**src/rtl/nr4sd_serial_decoder_if.sv**
```systemverilog
// rtl/nr4sd_serial_decoder_if.sv - digit-in / result-out handshake bundle for the NR4SD serial decoder
//
// Ports carried:
//   in_valid/in_ready            digit handshake
//   onep/onem/twop/twom          one-hot NR4SD digit lines (+1/-1/+2/-2)
//   out_valid/out_ready          result handshake
//   out_data[N-1:0]              reconstructed two's complement value
//   out_ovf/out_err              overflow and digit-legality flags
// master = digit producer / result consumer, slave = decoder.
interface nr4sd_serial_decoder_if #(
  parameter int N = 8
) ();
  logic         in_valid;
  logic         in_ready;
  logic         onep;
  logic         onem;
  logic         twop;
  logic         twom;
  logic         out_valid;
  logic         out_ready;
  logic [N-1:0] out_data;
  logic         out_ovf;
  logic         out_err;

  modport master (
    output in_valid, onep, onem, twop, twom, out_ready,
    input  in_ready, out_valid, out_data, out_ovf, out_err
  );

  modport slave (
    input  in_valid, onep, onem, twop, twom, out_ready,
    output in_ready, out_valid, out_data, out_ovf, out_err
  );
endinterface

```
**src/rtl/nr4sd_serial_decoder.sv**
```systemverilog
// rtl/nr4sd_serial_decoder.sv - serial NR4SD digit stream to N-bit two's complement decoder
//
// Accepts one digit per handshake, least-significant first, accumulates the
// radix-4 weighted sum and presents the value with overflow/error flags.
// Ports:
//   clk   rising-edge clock
//   rst   synchronous active-high reset
//   bus   nr4sd_serial_decoder_if.slave (digit input, result output)
// Parameters:
//   N     result width (even, >= 4); D = N/2 digits per word
//   MODE  0 = NR4SD- (non-MSD twop illegal), 1 = NR4SD+ (non-MSD twom illegal)
module nr4sd_serial_decoder #(
  parameter int N    = 8,
  parameter int MODE = 0
) (
  input  logic                  clk,
  input  logic                  rst,
  nr4sd_serial_decoder_if.slave bus
);
  localparam int D  = N / 2;
  localparam int IW = (D > 1) ? $clog2(D) : 1;
  localparam logic [IW-1:0] LAST_IDX = IW'(D - 1);

  typedef enum logic {ACC, DONE} state_t;

  state_t                state_q, state_d;
  logic [IW-1:0]         idx_q, idx_d;
  logic signed [N+1:0]   acc_q, acc_d;
  logic                  err_q, err_d;
  logic [N-1:0]          data_q, data_d;
  logic                  ovf_q, ovf_d;

  logic                  accept;
  logic                  multi;
  logic                  forbid;
  logic                  dig_err;
  logic signed [2:0]     dval;
  logic signed [N+1:0]   term;
  logic signed [N+1:0]   sum;
  logic                  err_next;

  assign accept = bus.in_valid && (state_q == ACC);

  // Digit decode: more than one line high collapses the digit to zero.
  always_comb begin
    multi = (bus.onep & bus.onem) | (bus.onep & bus.twop) | (bus.onep & bus.twom) |
            (bus.onem & bus.twop) | (bus.onem & bus.twom) | (bus.twop & bus.twom);
    dval = 3'sd0;
    if (!multi) begin
      if (bus.onep)      dval = 3'sd1;
      else if (bus.onem) dval = -3'sd1;
      else if (bus.twop) dval = 3'sd2;
      else if (bus.twom) dval = -3'sd2;
    end
    // Only the MSD may take the value that lies outside the mode's digit set.
    forbid  = (idx_q != LAST_IDX) && ((MODE == 0) ? bus.twop : bus.twom);
    dig_err = multi | forbid;
  end

  // Weighted term and running sum; N+2 bits hold any legal or illegal word.
  always_comb begin
    term     = {{(N-1){dval[2]}}, dval} <<< {idx_q, 1'b0};
    // The first digit of a word starts fresh instead of adding to the last word.
    sum      = (idx_q == '0) ? term : (acc_q + term);
    err_next = ((idx_q == '0) ? 1'b0 : err_q) | dig_err;
  end

  always_comb begin
    state_d = state_q;
    idx_d   = idx_q;
    acc_d   = acc_q;
    err_d   = err_q;
    data_d  = data_q;
    ovf_d   = ovf_q;
    case (state_q)
      ACC: begin
        if (accept) begin
          acc_d = sum;
          err_d = err_next;
          if (idx_q == LAST_IDX) begin
            state_d = DONE;
            data_d  = sum[N-1:0];
            // Fits in N signed bits only when the top three bits agree.
            ovf_d   = !((sum[N+1:N-1] == 3'b000) || (sum[N+1:N-1] == 3'b111));
          end else begin
            idx_d = idx_q + IW'(1);
          end
        end
      end
      DONE: begin
        if (bus.out_ready) begin
          state_d = ACC;
          idx_d   = '0;
        end
      end
      default: state_d = ACC;
    endcase
  end

  always_ff @(posedge clk) begin
    if (rst) begin
      state_q <= ACC;
      idx_q   <= '0;
      acc_q   <= '0;
      err_q   <= 1'b0;
      data_q  <= '0;
      ovf_q   <= 1'b0;
    end else begin
      state_q <= state_d;
      idx_q   <= idx_d;
      acc_q   <= acc_d;
      err_q   <= err_d;
      data_q  <= data_d;
      ovf_q   <= ovf_d;
    end
  end

  assign bus.in_ready  = (state_q == ACC);
  assign bus.out_valid = (state_q == DONE);
  assign bus.out_data  = data_q;
  assign bus.out_ovf   = ovf_q;
  assign bus.out_err   = err_q;
endmodule

```
**src/flat_wrapper.sv**
```systemverilog
// flat-port wrapper written by rule: the top's interface ports become plain ports
module nr4sd_serial_decoder_flat 
#(
  parameter int N    = 8,
  parameter int MODE = 0
)
  (clk, rst, bus_in_valid, bus_onep, bus_onem, bus_twop, bus_twom, bus_out_ready, bus_in_ready, bus_out_valid, bus_out_data, bus_out_ovf, bus_out_err);
  nr4sd_serial_decoder_if #(.N(N)) bus_i ();
  input  logic clk;
  input  logic rst;
  input wire logic [$bits(bus_i.in_valid)-1:0] bus_in_valid;
  input wire logic [$bits(bus_i.onep)-1:0] bus_onep;
  input wire logic [$bits(bus_i.onem)-1:0] bus_onem;
  input wire logic [$bits(bus_i.twop)-1:0] bus_twop;
  input wire logic [$bits(bus_i.twom)-1:0] bus_twom;
  input wire logic [$bits(bus_i.out_ready)-1:0] bus_out_ready;
  output wire logic [$bits(bus_i.in_ready)-1:0] bus_in_ready;
  output wire logic [$bits(bus_i.out_valid)-1:0] bus_out_valid;
  output wire logic [$bits(bus_i.out_data)-1:0] bus_out_data;
  output wire logic [$bits(bus_i.out_ovf)-1:0] bus_out_ovf;
  output wire logic [$bits(bus_i.out_err)-1:0] bus_out_err;
  assign bus_i.in_valid = bus_in_valid;
  assign bus_i.onep = bus_onep;
  assign bus_i.onem = bus_onem;
  assign bus_i.twop = bus_twop;
  assign bus_i.twom = bus_twom;
  assign bus_i.out_ready = bus_out_ready;
  assign bus_in_ready = bus_i.in_ready;
  assign bus_out_valid = bus_i.out_valid;
  assign bus_out_data = bus_i.out_data;
  assign bus_out_ovf = bus_i.out_ovf;
  assign bus_out_err = bus_i.out_err;
  nr4sd_serial_decoder #(.N(N), .MODE(MODE)) u_core (.clk(clk), .rst(rst), .bus(bus_i));
endmodule
```
**config.mk**
```make
export PLATFORM = ihp-sg13g2
export DESIGN_NAME = nr4sd_serial_decoder_flat
export DESIGN_NICKNAME = d
export VERILOG_FILES = /design/src/rtl/nr4sd_serial_decoder_if.sv /design/src/rtl/nr4sd_serial_decoder.sv /design/src/flat_wrapper.sv
export SDC_FILE = /design/constraint.sdc
export NUM_CORES = 1
export LEC_CHECK = 0
export BUFFER_PORTS_ARGS = -buffer_cell sg13g2_buf_2
export CORE_UTILIZATION = 45
export DETAILED_ROUTE_END_ITERATION = 6
export GPL_ROUTABILITY_DRIVEN = 0
export PLACE_DENSITY = 0.78
export SLEW_MARGIN = 10
export SYNTH_ARGS = -nofsm -noshare
export SYNTH_HDL_FRONTEND = slang
export SYNTH_SLANG_ARGS = --single-unit
```
**constraint.sdc**
```tcl
create_clock -name clk -period 2 [get_ports clk]
set_clock_uncertainty 0.05 [all_clocks]
set_input_delay 0.1 -clock clk [delete_from_list [all_inputs] [get_ports clk]]
set_output_delay 0.1 -clock clk [all_outputs]
set_load 0.02 [all_outputs]
```
* After elaboration in Yosys (flattened, before gate mapping)
Cells that the tools add are included.
** Operators by class
- $add $sub $neg :: 2
- Eq/ne operators :: 6
- Shift operators :: 1
- Mux-type cells :: 15
- Bitwise gates (word level) :: 14
- Reduce and logical (&&, ||, !) cells :: 9
** Operators with widths (number)
- 3-bit two-way mux :: 5
- 10-bit adder :: 1
- 10-bit two-way mux :: 1
- 10-bit by 3-bit <<< shifter with 10-bit output :: 1
- 1-bit OR :: 7
- 1-bit AND :: 6
- 2-bit two-way mux :: 3
- 2-bit != test, second input constant :: 3
- 3-bit AND reduction :: 2
- 1-bit two-way mux :: 4
- 2-bit case mux with 2 select lines :: 1
- 3-bit == test, second input constant :: 1
- 3-bit logical NOT :: 1
- 2-bit by 1-bit adder with 2-bit output, second input constant :: 1
- 2-bit == test, second input constant :: 1
- 1-bit logical AND :: 2
- 2-bit logical NOT :: 1
- 2-bit by 1-bit != test with 1-bit output, second input constant :: 1
- 1-bit case mux with 2 select lines :: 1
- 2-bit AND reduction :: 1
- 1-bit logical NOT :: 1
- 1-bit logical OR :: 1
- 1-bit NOT :: 1
** Word-level totals
- Bits in registers :: 23
- Bits of input ports :: 8
- Output and inout bits :: 12
- Logic and storage cells :: 53

* Logic depth before layout (Yosys ltp)
Gate-level depths: netlist of the first run.
- Word-level depth :: 13
- Mapped depth :: 13
- Depth with buffers taken out :: 11

* Worst setup path after synthesis of the first run
No wires, ideal clock.
- Path kind :: reg2reg
- Start point :: register u_core.idx_q[0]
- End point :: register u_core.ovf_q (netlist: u_core.bus.out_ovf)
- Setup time :: 120 ps
- Arrival time :: 1897 ps
- Required time :: 1830 ps
- Setup slack :: -67 ps
- Stages on the path, launching flop included :: 13
- Buffers on the path :: 1
- Period minus slack after synthesis :: 2067 ps
- Cells stage by stage :: dfrbpq_1 buf_1 nor2_1 nand4_1 o21ai_1 a22oi_1 o21ai_1 o21ai_1 nor4_1 or3_2 mux2_1 or4_1 nand3_1
** Between the ends
- Word-level cells in the longest chain between the ends :: 6
- Elaborated cells on any way between the ends :: 10
- Those cells by class :: 1 x add/sub; 2 x eq/ne; 1 x shift; 1 x mux; 5 x reduce/logical
** Ends and longest elaborated chain
- start, declared :: line nr4sd_serial_decoder.sv:27 : logic [IW-1:0] idx_q, idx_d;
- start signal, assigned :: line nr4sd_serial_decoder.sv:110 : idx_q <= idx_d;
- 10-bit by 3-bit <<< shifter with 10-bit output :: line nr4sd_serial_decoder.sv:62 : term = {{(N-1){dval[2]}}, dval} <<< {idx_q, 1'b0};
- 10-bit adder :: line nr4sd_serial_decoder.sv:64 : sum = (idx_q == '0) ? term : (acc_q + term);
- 10-bit two-way mux :: line nr4sd_serial_decoder.sv:64
- 3-bit == test or 3-bit logical NOT (tied branches) :: line nr4sd_serial_decoder.sv:84 : ovf_d = !((sum[N+1:N-1] == 3'b000) || (sum[N+1:N-1] == 3'b111));
- 1-bit logical OR :: line nr4sd_serial_decoder.sv:84
- 1-bit logical NOT :: line nr4sd_serial_decoder.sv:84
- end signal, assigned :: line nr4sd_serial_decoder.sv:114 : ovf_q <= ovf_d;
- end, declared :: line nr4sd_serial_decoder.sv:31 : logic ovf_q, ovf_d;
Parallel ways exist; a longest one is shown, timed or not.
A chain may end at the register's enable or synchronous reset.

* Worst setup path after layout of the first run
Same ends and word-level chain as after synthesis.

==> reports/results.tsv, run 1 <==
metric	value	unit
status	complete, no violations	
pre_cts_slack	-0.0507	ns
ys_seq_area_frac	0.318	
drtIter0Drc	153	
placementRows	23	
layout_common_cells	buf_1, nor2_1, nand2_1	
synth_ff_type	dfrbpq_1	
cts_tree	built	
grt_max_degree	9	
synth_area_leaders	dfrbpq_1, nor2_1, a21oi_1	
io_pins	20	
drv_fanout	0	
fin_crit	1.98	ns
drv_cap	0	
final_common_cell	buf_1	
ir_worst_vdd	5.80	mV
synth_compound_area_frac	0.217	
worst_pin_slew	0.202	ns
synth_warnings	1	
die_area	15300	um^2
clock_latency	0.19	ns
hold_viol_final	0	
grt_pass1_vias	2177	
rsz0062_at_grt	true	
area_growth	21.5	%
initial_core_util	0.461	
fin_area	4300	um^2
cts_root_buf	buf_4	
critPathCaptureType	register	
placed_cell_area	4040	um^2
drc	0	
path_class	reg -> reg	
setup_viol	0	
hold_path_class	in -> reg	
drv_slew	0	
finalNetCount	374	
final_util	0.560	
portBuffers	19	
synthMuxAreaShare	0.0205	
grt_usage	0.0682	
worstPathMaxFanout	7	
cp.arrival	2.01	ns
ant_nets	0	
yosysTopAreaCellShare	0.318	
grt_pass1_wl	12500	um
vias	2268	
layout_setup_ws	0.0198	ns
synthesis.instances	281	
yosys_register_bits	23	
max_freq	505	MHz
setup_tns	0	ns
cp.required	2.03	ns
leakage	225	nW
clock_path_buffers	2	
synth_cell_types	32	
antenna_found_initial	0	
synth_xor_area_frac	0.0410	
synth_area_per_cell	12.6	um^2
fillers	462	
reg2reg_slack	0.02	ns
htreeDepth	2	
powerDensity	248	nW/um^2
period_share	0.990	
grt_overflow	0	
antenna_cells_inserted	0	
yosysTopAreaCell	dfrbpq_1	
clkTransAtPathRegs	0.05	ns
wl	7760	um
vias_per_cell	6.21	
hold_ws	0.0844	ns
drive_gt1_frac	0.142	
firstDrtPassIters	4	
cts.sinks	23	
cts-hold-fix-buffers	0	
slew-limit-headroom	0.919	
tapCellCount	0	
critical_path.startpoint	u_core.idx_q[0]	
dp_hpwl	5880	um
wire_per_inst	21.3	um
cts_buffers	5	
die_h	124	um
synth_comb_area_leader	simple AND/OR/NAND/NOR gates	
yosys.area_share.simple	0.332	
r2r_start	u_core.idx_q[0]	
crit_path_end	u_core.bus.out_ovf	
ff2ff_path_depth	12	
core-area	7680	um^2
start_kind	register	
reg2reg_to	u_core.bus.out_ovf	
syn_area	3540	um^2
die_x	124	um
==> Yosys cell counts, drive strengths merged, types with 7 or more instances <==
library cell / number
a21oi: 30
a221oi: 7
a22oi: 8
buf: 15
dfrbpq: 23
inv: 15
nand2: 35
nand3: 12
nor2: 39
nor3: 15
nor4: 7
o21ai: 25
==> worst min path at each step <==
stage | startpoint | end | slack, ns | cells past startpoint
finish | bus_out_ready | u_core.bus.out_valid | 0.08 | 3
global route | bus_out_ready | u_core.bus.out_valid | 0.08 | 3
CTS | bus_out_ready | u_core.bus.out_valid | 0.08 | 3
detailed placement | u_core.bus.out_data[4] | u_core.bus.out_data[4] | 0.24 | 2
global placement | u_core.bus.out_data[0] | u_core.bus.out_data[0] | 0.24 | 2
floorplan | rst | u_core.acc_q[9] | 0.17 | 3
==> metal layers <==
layer	vias to the layer above	track usage	wire length [um]
Metal5	-	0	0
Metal4	0	0	484
Metal3	91	0.102	3210
Metal2	1029	0.182	4070
Metal1	1148	-	-
==> timing repair <==
action                                  in CTS  in global routing
setup buffers                                0                 14
pin swaps                                    1                 15
resized for setup                            1                 16
hold endpoints to repair                     0                  0
endpoints found under the setup margin       1                  7
==> flip-flops by register name, summed over array words and instances (netlist names) <==
signal                cells
u_core.acc_q             10
u_core.bus.out_ovf        1
u_core.idx_q              2
u_core.bus.out_valid      1
u_core.bus.out_err        1
u_core.bus.out_data       8
==> cell families after synthesis <==
family	Yosys count
xor+xnor	10
other cells	1
mux	4
compound gates	76
simple gates	137
buf+inv	30
flops	23
==> through the flow <==
step	cells	total power, mW
5_1_grt	365	1.11
4_1_cts	351	1.05
3_5_place_dp	345	0.852
6_report	365	1.07
2_1_floorplan	303	0.801
3_3_place_gp	345	0.849
==> layout make-up <==
class	instances	area (um^2)	area share
multi-input combinational	227	2270	0.527
sequential	23	1130	0.263
timing repair buffer	71	575	0.134
tie	23	167	0.0388
inverter	15	83.5	0.0194
clock buffer	5	72.6	0.0169
clock inverter	1	5.44	0.00126
==> power breakdown <==
group,internal [mW],switching [mW]
clock network,0.0940,0.109
registers,0.642,0.0148
logic,0.0781,0.130
==> critical path, stage by stage (launching register included) <==
cell	delay (ns)
dfrbpq_2	0.23
nor2b_1	0.13
nand3_1	0.14
a21oi_2	0.14
a22oi_1	0.11
o21ai_1	0.15
o21ai_1	0.16
buf_1	0.11
nor4_2	0.13
or3_2	0.16
mux2_1	0.16
or4_1	0.16
nand3_1	0.04
Power figures use the tool's default switching activity.
==> inputs of run 2 (changes only) <==
- SETUP_SLACK_MARGIN: not set -> 0.05
==> run 2 against run 1 <==
Effect of this change:
- the run now ends with setup timing unresolved
- routed wire length up 1.4%
- sequential cell count unchanged
- worst hold slack worse by 0.0060 ns
- critical path type unchanged
==> reports/results.tsv, run 2 (same netlist as run 1, synthesis figures left out) <==
metric	value	unit	change
cts-hold-fix-buffers	0		unchanged
crit_buf_inv	4		+3
period_share	1.01		+0.0200
leakage	225	nW	-0.16%
htreeDepth	2		unchanged
placementRows	23		unchanged
cts_root_buf	buf_4		
vias	2236		-1.4%
firstDrtPassIters	5		+1
layout_setup_ws	-0.0201	ns	-0.0399 ns
antenna_found_initial	0		unchanged
area_growth	20.6	%	
setup_viol	1		+1
path_class	reg -> reg		
cp.arrival	2.04	ns	+0.03 ns
dp_hpwl	6060	um	+3.0%
rsz0062_at_grt	true		
drv_cap	0		unchanged
clock_latency	0.19	ns	about the same
critPathMaxStageDelay	0.24	ns	about the same
top_register	u_core.acc_q		
status	finished with violations		
cp.required	2.02	ns	about the same
grt_overflow	0		unchanged
drv_slew	0		unchanged
crit_chain	buf_2, nor2b_2, a22oi_1, a21oi_2, buf_1, a221oi_1, o21ai_1, buf_1, buf_2, a21o_1, and4_1, nor3_2, nand3_1, or4_1, nand3_1		
fin_crit	2.02	ns	+0.0399 ns
die_area	15300	um^2	unchanged
drc	0		unchanged
initial_core_util	0.461		unchanged
core-area	7680	um^2	unchanged
start_kind	register		
path_delay_family	simple AND/OR/NAND/NOR gates		
die_x	124	um	unchanged
wire_per_inst	21.6	um	+1.7%
critPathCaptureType	register		
tapCellCount	0		unchanged
setup_tns	-0.0201	ns	-0.0201 ns
portBuffers	19		unchanged
wl_metal3	3410	um	+6.3%
wl_metal2	4140	um	+1.8%
max_freq	495	MHz	-2.0%
ir_worst_vdd	4.77	mV	-18%
drive_gt1_frac	0.143		+0.000391
violations	setup timing		
worst_pin_slew	0.217	ns	+0.0145 ns
cts_buffers	5		unchanged
final_util	0.556		-0.00425
grt_usage	0.0711		+0.00296
largest_reg_flops	10		unchanged
hold_viol_final	0		unchanged
grt_pass1_vias	2142		-1.6%
grt_max_degree	9		unchanged
stdcell_count	364		-0.27%
wl	7870	um	+1.4%
worstPathMaxFanout	6		-1
cts.sinks	23		unchanged
powerDensity	248	nW/um^2	-0.27%
slowest_stage	dfrbpq_2		
final_common_cell	buf_1		
finalNetCount	373		-0.27%
pre_cts_slack	-0.0983	ns	-0.0476 ns
dp_cells	344		-0.29%
clkTransAtPathRegs	0.05	ns	about the same
io_pins	20		unchanged
drv_fanout	0		unchanged
drtIter0Drc	144		-5.9%
hold_path_class	in -> reg		
grt_pass1_wl	12800	um	+2.3%
vias_per_cell	6.14		-1.1%
slew-limit-headroom	0.913		-0.00579
placed_cell_area	4010	um^2	-0.63%
die_h	124	um	unchanged
cts_tree	built		
antenna_cells_inserted	0		unchanged
dr_wl_metal4	318	um	-34%
layout_common_cells	buf_1, nor2_1, nand2_1		
ant_nets	0		unchanged
fin_area	4270	um^2	-0.76%
clock_path_buffers	2		unchanged
[run 2: cell count changes in the layout (fill, tap and decap cells not counted), moves of 2 or more]
| cell | change |
|---|---|
| nor3_2 | -2 |
| nor3_1 | +2 |
| nor2b_2 | +2 |
| nor2b_1 | -2 |
[run 2: area by class of cell]
| type | instances | area (um^2) |
|---|---|---|
| Tie cell | 23 | 167 |
| Fill cell | 464 | 3410 |
| Multi-Input combinational cell | 227 | 2260 |
| Timing Repair Buffer | 70 | 553 |
| Sequential cell | 23 | 1130 |
| Inverter | 15 | 81.6 |
| Clock buffer | 5 | 72.6 |
| Clock inverter | 1 | 5.44 |
[run 2: where the power goes]
group / internal [mW] / switching (mW)
Clock: 0.0937 / 0.0999
Sequential: 0.643 / 0.0150
Combinational: 0.0770 / 0.129
Total: 0.814 / 0.244
[run 2: layer usage]
layer	vias to the layer above	part of all wire	GRT usage
Metal5	-	0	0
Metal4	0	0.040	0
Metal3	67	0.43	0.105
Metal2	1018	0.53	0.192
Metal1	1151	-	-
[run 2: repair_timing]
action	in CTS	in global routing
setup endpoints to repair	5	8
gates cloned	0	0
pin swaps	3	16
setup buffers	4	10
resized for setup	3	15
[run 2: final timing paths]
check                           cells past startpoint  slack, ns                endpoint                   start
worst max-delay path                               15      -0.02      u_core.bus.out_ovf         u_core.idx_q[0]
worst min-delay path                                3       0.08    u_core.bus.out_valid           bus_out_ready
worst max register to register                     15      -0.02      u_core.bus.out_ovf         u_core.idx_q[0]
worst min register to register                      2       0.26  u_core.bus.out_data[4]  u_core.bus.out_data[4]
[run 2: metrics by stage]
| step | power, mW | hold slack (ns) |
|---|---|---|
| after floorplan | 0.803 | 0.168 |
| after global placement | 0.846 | 0.243 |
| after detailed placement | 0.852 | 0.247 |
| after CTS | 1.05 | 0.0746 |
| after global routing | 1.10 | 0.0762 |
| final | 1.06 | 0.0784 |
[run 2: worst min-delay path, cell delays in order]
cell and delay [ns]:
buf_2 0.06, nand2b_1 0.07, a21oi_1 0.06
==> inputs of run 3 (changes only) <==
- PLACE_DENSITY: 0.78 -> 0.75
- REMOVE_ABC_BUFFERS: not set -> 1
- clock period: 2 -> 2.6 ns (I/O delays scaled with it)
==> run 3 against run 2 <==
Effect of this change:
- the run now ends clean
- sequential power is 23% lower
- global-route usage is 0.67 points lower
- via count is 4.7% lower
- fmax is 11% lower
- clock power is 22% lower
- combinational power is 33% lower
- sequential share of layout area is 2.2 points higher
- largest cell class unchanged
==> reports/results.tsv, run 3 (same netlist as run 1, synthesis figures left out) <==
metric	value	unit	change
fillers	490		+5.6%
wl	6980	um	-11%
die_area	15300	um^2	unchanged
status	complete, no violations		
worstPathMaxFanout	7		+1
cts_resized	0		-3
antenna_found_initial	0		unchanged
die_x	124	um	unchanged
slowest_stage	dfrbpq_1		
wire_per_inst	21.0	um	-3.1%
min_from	rst		
drv_cap	0		unchanged
cp.required	2.63	ns	+0.61 ns
multi_input_area	2160	um^2	-4.3%
area_growth	11.1	%	
worst_pin_slew	0.343	ns	+0.127 ns
ff2ff_path_depth	12		-3
grt_pass1_wl	11900	um	-7.2%
tapCellCount	0		unchanged
die_h	124	um	unchanged
portBuffers	19		unchanged
placed_cell_area	3860	um^2	-3.8%
grt_max_degree	9		unchanged
hold_viol_final	0		unchanged
vias	2132		-4.7%
cts-hold-fix-buffers	0		unchanged
antenna_cells_inserted	0		unchanged
ant_nets	0		unchanged
largest_reg_flops	10		unchanged
critical_path.startpoint	u_core.idx_q[1]		
firstDrtPassIters	4		-1
top_register	u_core.acc_q		
powerDensity	202	nW/um^2	-18%
rsz0062_at_grt	false		
cts_buffers	5		unchanged
drv_fanout	0		unchanged
finalNetCount	342		-8.3%
start_kind	register		
grt_usage	0.0645		-0.00665
placementRows	23		unchanged
path_class	reg -> reg		
grt_overflow	0		unchanged
io_pins	20		unchanged
ir_worst_vdd	3.02	mV	-37%
cp.arrival	2.30	ns	+0.26 ns
final_common_cell	nor2_1		
min_path_cells	2		-1
clock_path_buffers	2		unchanged
setup_tns	0	ns	+0.0201 ns
slew-limit-headroom	0.863		-0.0505
initial_core_util	0.461		unchanged
drive_gt1_frac	0.0841		-0.0588
cts_root_buf	buf_4		
cts_tree	built		
critPathCaptureType	register		
cts.sinks	23		unchanged
max_freq	439	MHz	-11%
vias_per_cell	6.40		+4.2%
period_share	0.876		-0.134
cts_setup_buffers	0		-4
clock_latency	0.19	ns	about the same
htreeDepth	2		unchanged
drtIter0Drc	124		-14%
layout_common_cells	nor2_1, nand2_1, a21oi_1		
crit_buf_inv	1		-3
path_delay_family	simple AND/OR/NAND/NOR gates		
setup_viol	0		-1
critPathMaxStageDelay	0.23	ns	about the same
hold_path_class	in -> reg		
fin_area	3930	um^2	-7.9%
grt_pass1_vias	2070		-3.4%
dp_hpwl	5660	um	-6.6%
seqCellArea	1130	um^2	-0.32%
r2r_start	u_core.idx_q[1]		
leakage	240	nW	+6.7%
drv_slew	0		unchanged
crit_cells	12		-3
drc	0		unchanged
core-area	7680	um^2	unchanged
fin_crit	2.28	ns	+0.258 ns
power	0.795	mW	-25%
crit_chain	buf_1, nor2b_1, nand2_1, a221oi_1, a221oi_1, o21ai_1, o21ai_1, nor4_1, or3_2, mux2_1, or4_1, nand3_1		
clkTransAtPathRegs	0.05	ns	about the same
## run 3: cell count changes in the layout (fill, tap and decap cells not counted), sizes merged
cell	before	now
buf	75	44
## run 3: report_power, final
| group | switching (mW) | total, mW | internal (mW) |
|---|---|---|---|
| Clock | 0.0790 | 0.151 | 0.0721 |
| Combinational | 0.0897 | 0.139 | 0.0493 |
| Sequential | 0.0106 | 0.504 | 0.494 |
| Total | 0.179 | 0.795 | 0.615 |
## run 3: area by class of cell
type | instances | area share
Multi-Input combinational cell | 227 | 0.550
Sequential cell | 23 | 0.286
Timing Repair Buffer | 39 | 0.0807
Tie cell | 23 | 0.0424
Inverter | 15 | 0.0208
Clock buffer | 5 | 0.0185
Clock inverter | 1 | 0.00138
## run 3: worst paths after layout
check / to / slack [ns]
setup / recovery: u_core.bus.out_ovf / 0.32
hold / removal: u_core.acc_q[5] / 0.05
setup reg to reg: u_core.bus.out_ovf / 0.32
hold reg to reg: u_core.bus.out_data[0] / 0.25
## run 3: routing by layer
| layer | up-vias | wire [um] | share of wire | global-route usage |
|---|---|---|---|---|
| Metal5 | - | 0 | 0 | 0 |
| Metal4 | 0 | 271 | 0.039 | 0 |
| Metal3 | 66 | 3010 | 0.43 | 0.0949 |
| Metal2 | 971 | 3700 | 0.53 | 0.173 |
| Metal1 | 1095 | - | - | - |
## run 3: per-stage QoR
step | hold WS (ns) | setup WS (ns) | instances | utilization
global placement | 0.239 | 0.364 | 327 | 0.502
floorplan | 0.133 | 0.364 | 288 | -
finish | 0.0510 | 0.322 | 333 | 0.512
CTS | 0.0516 | 0.355 | 333 | 0.512
detailed placement | 0.245 | 0.247 | 327 | 0.502
global route | 0.0499 | 0.0905 | 333 | 0.512
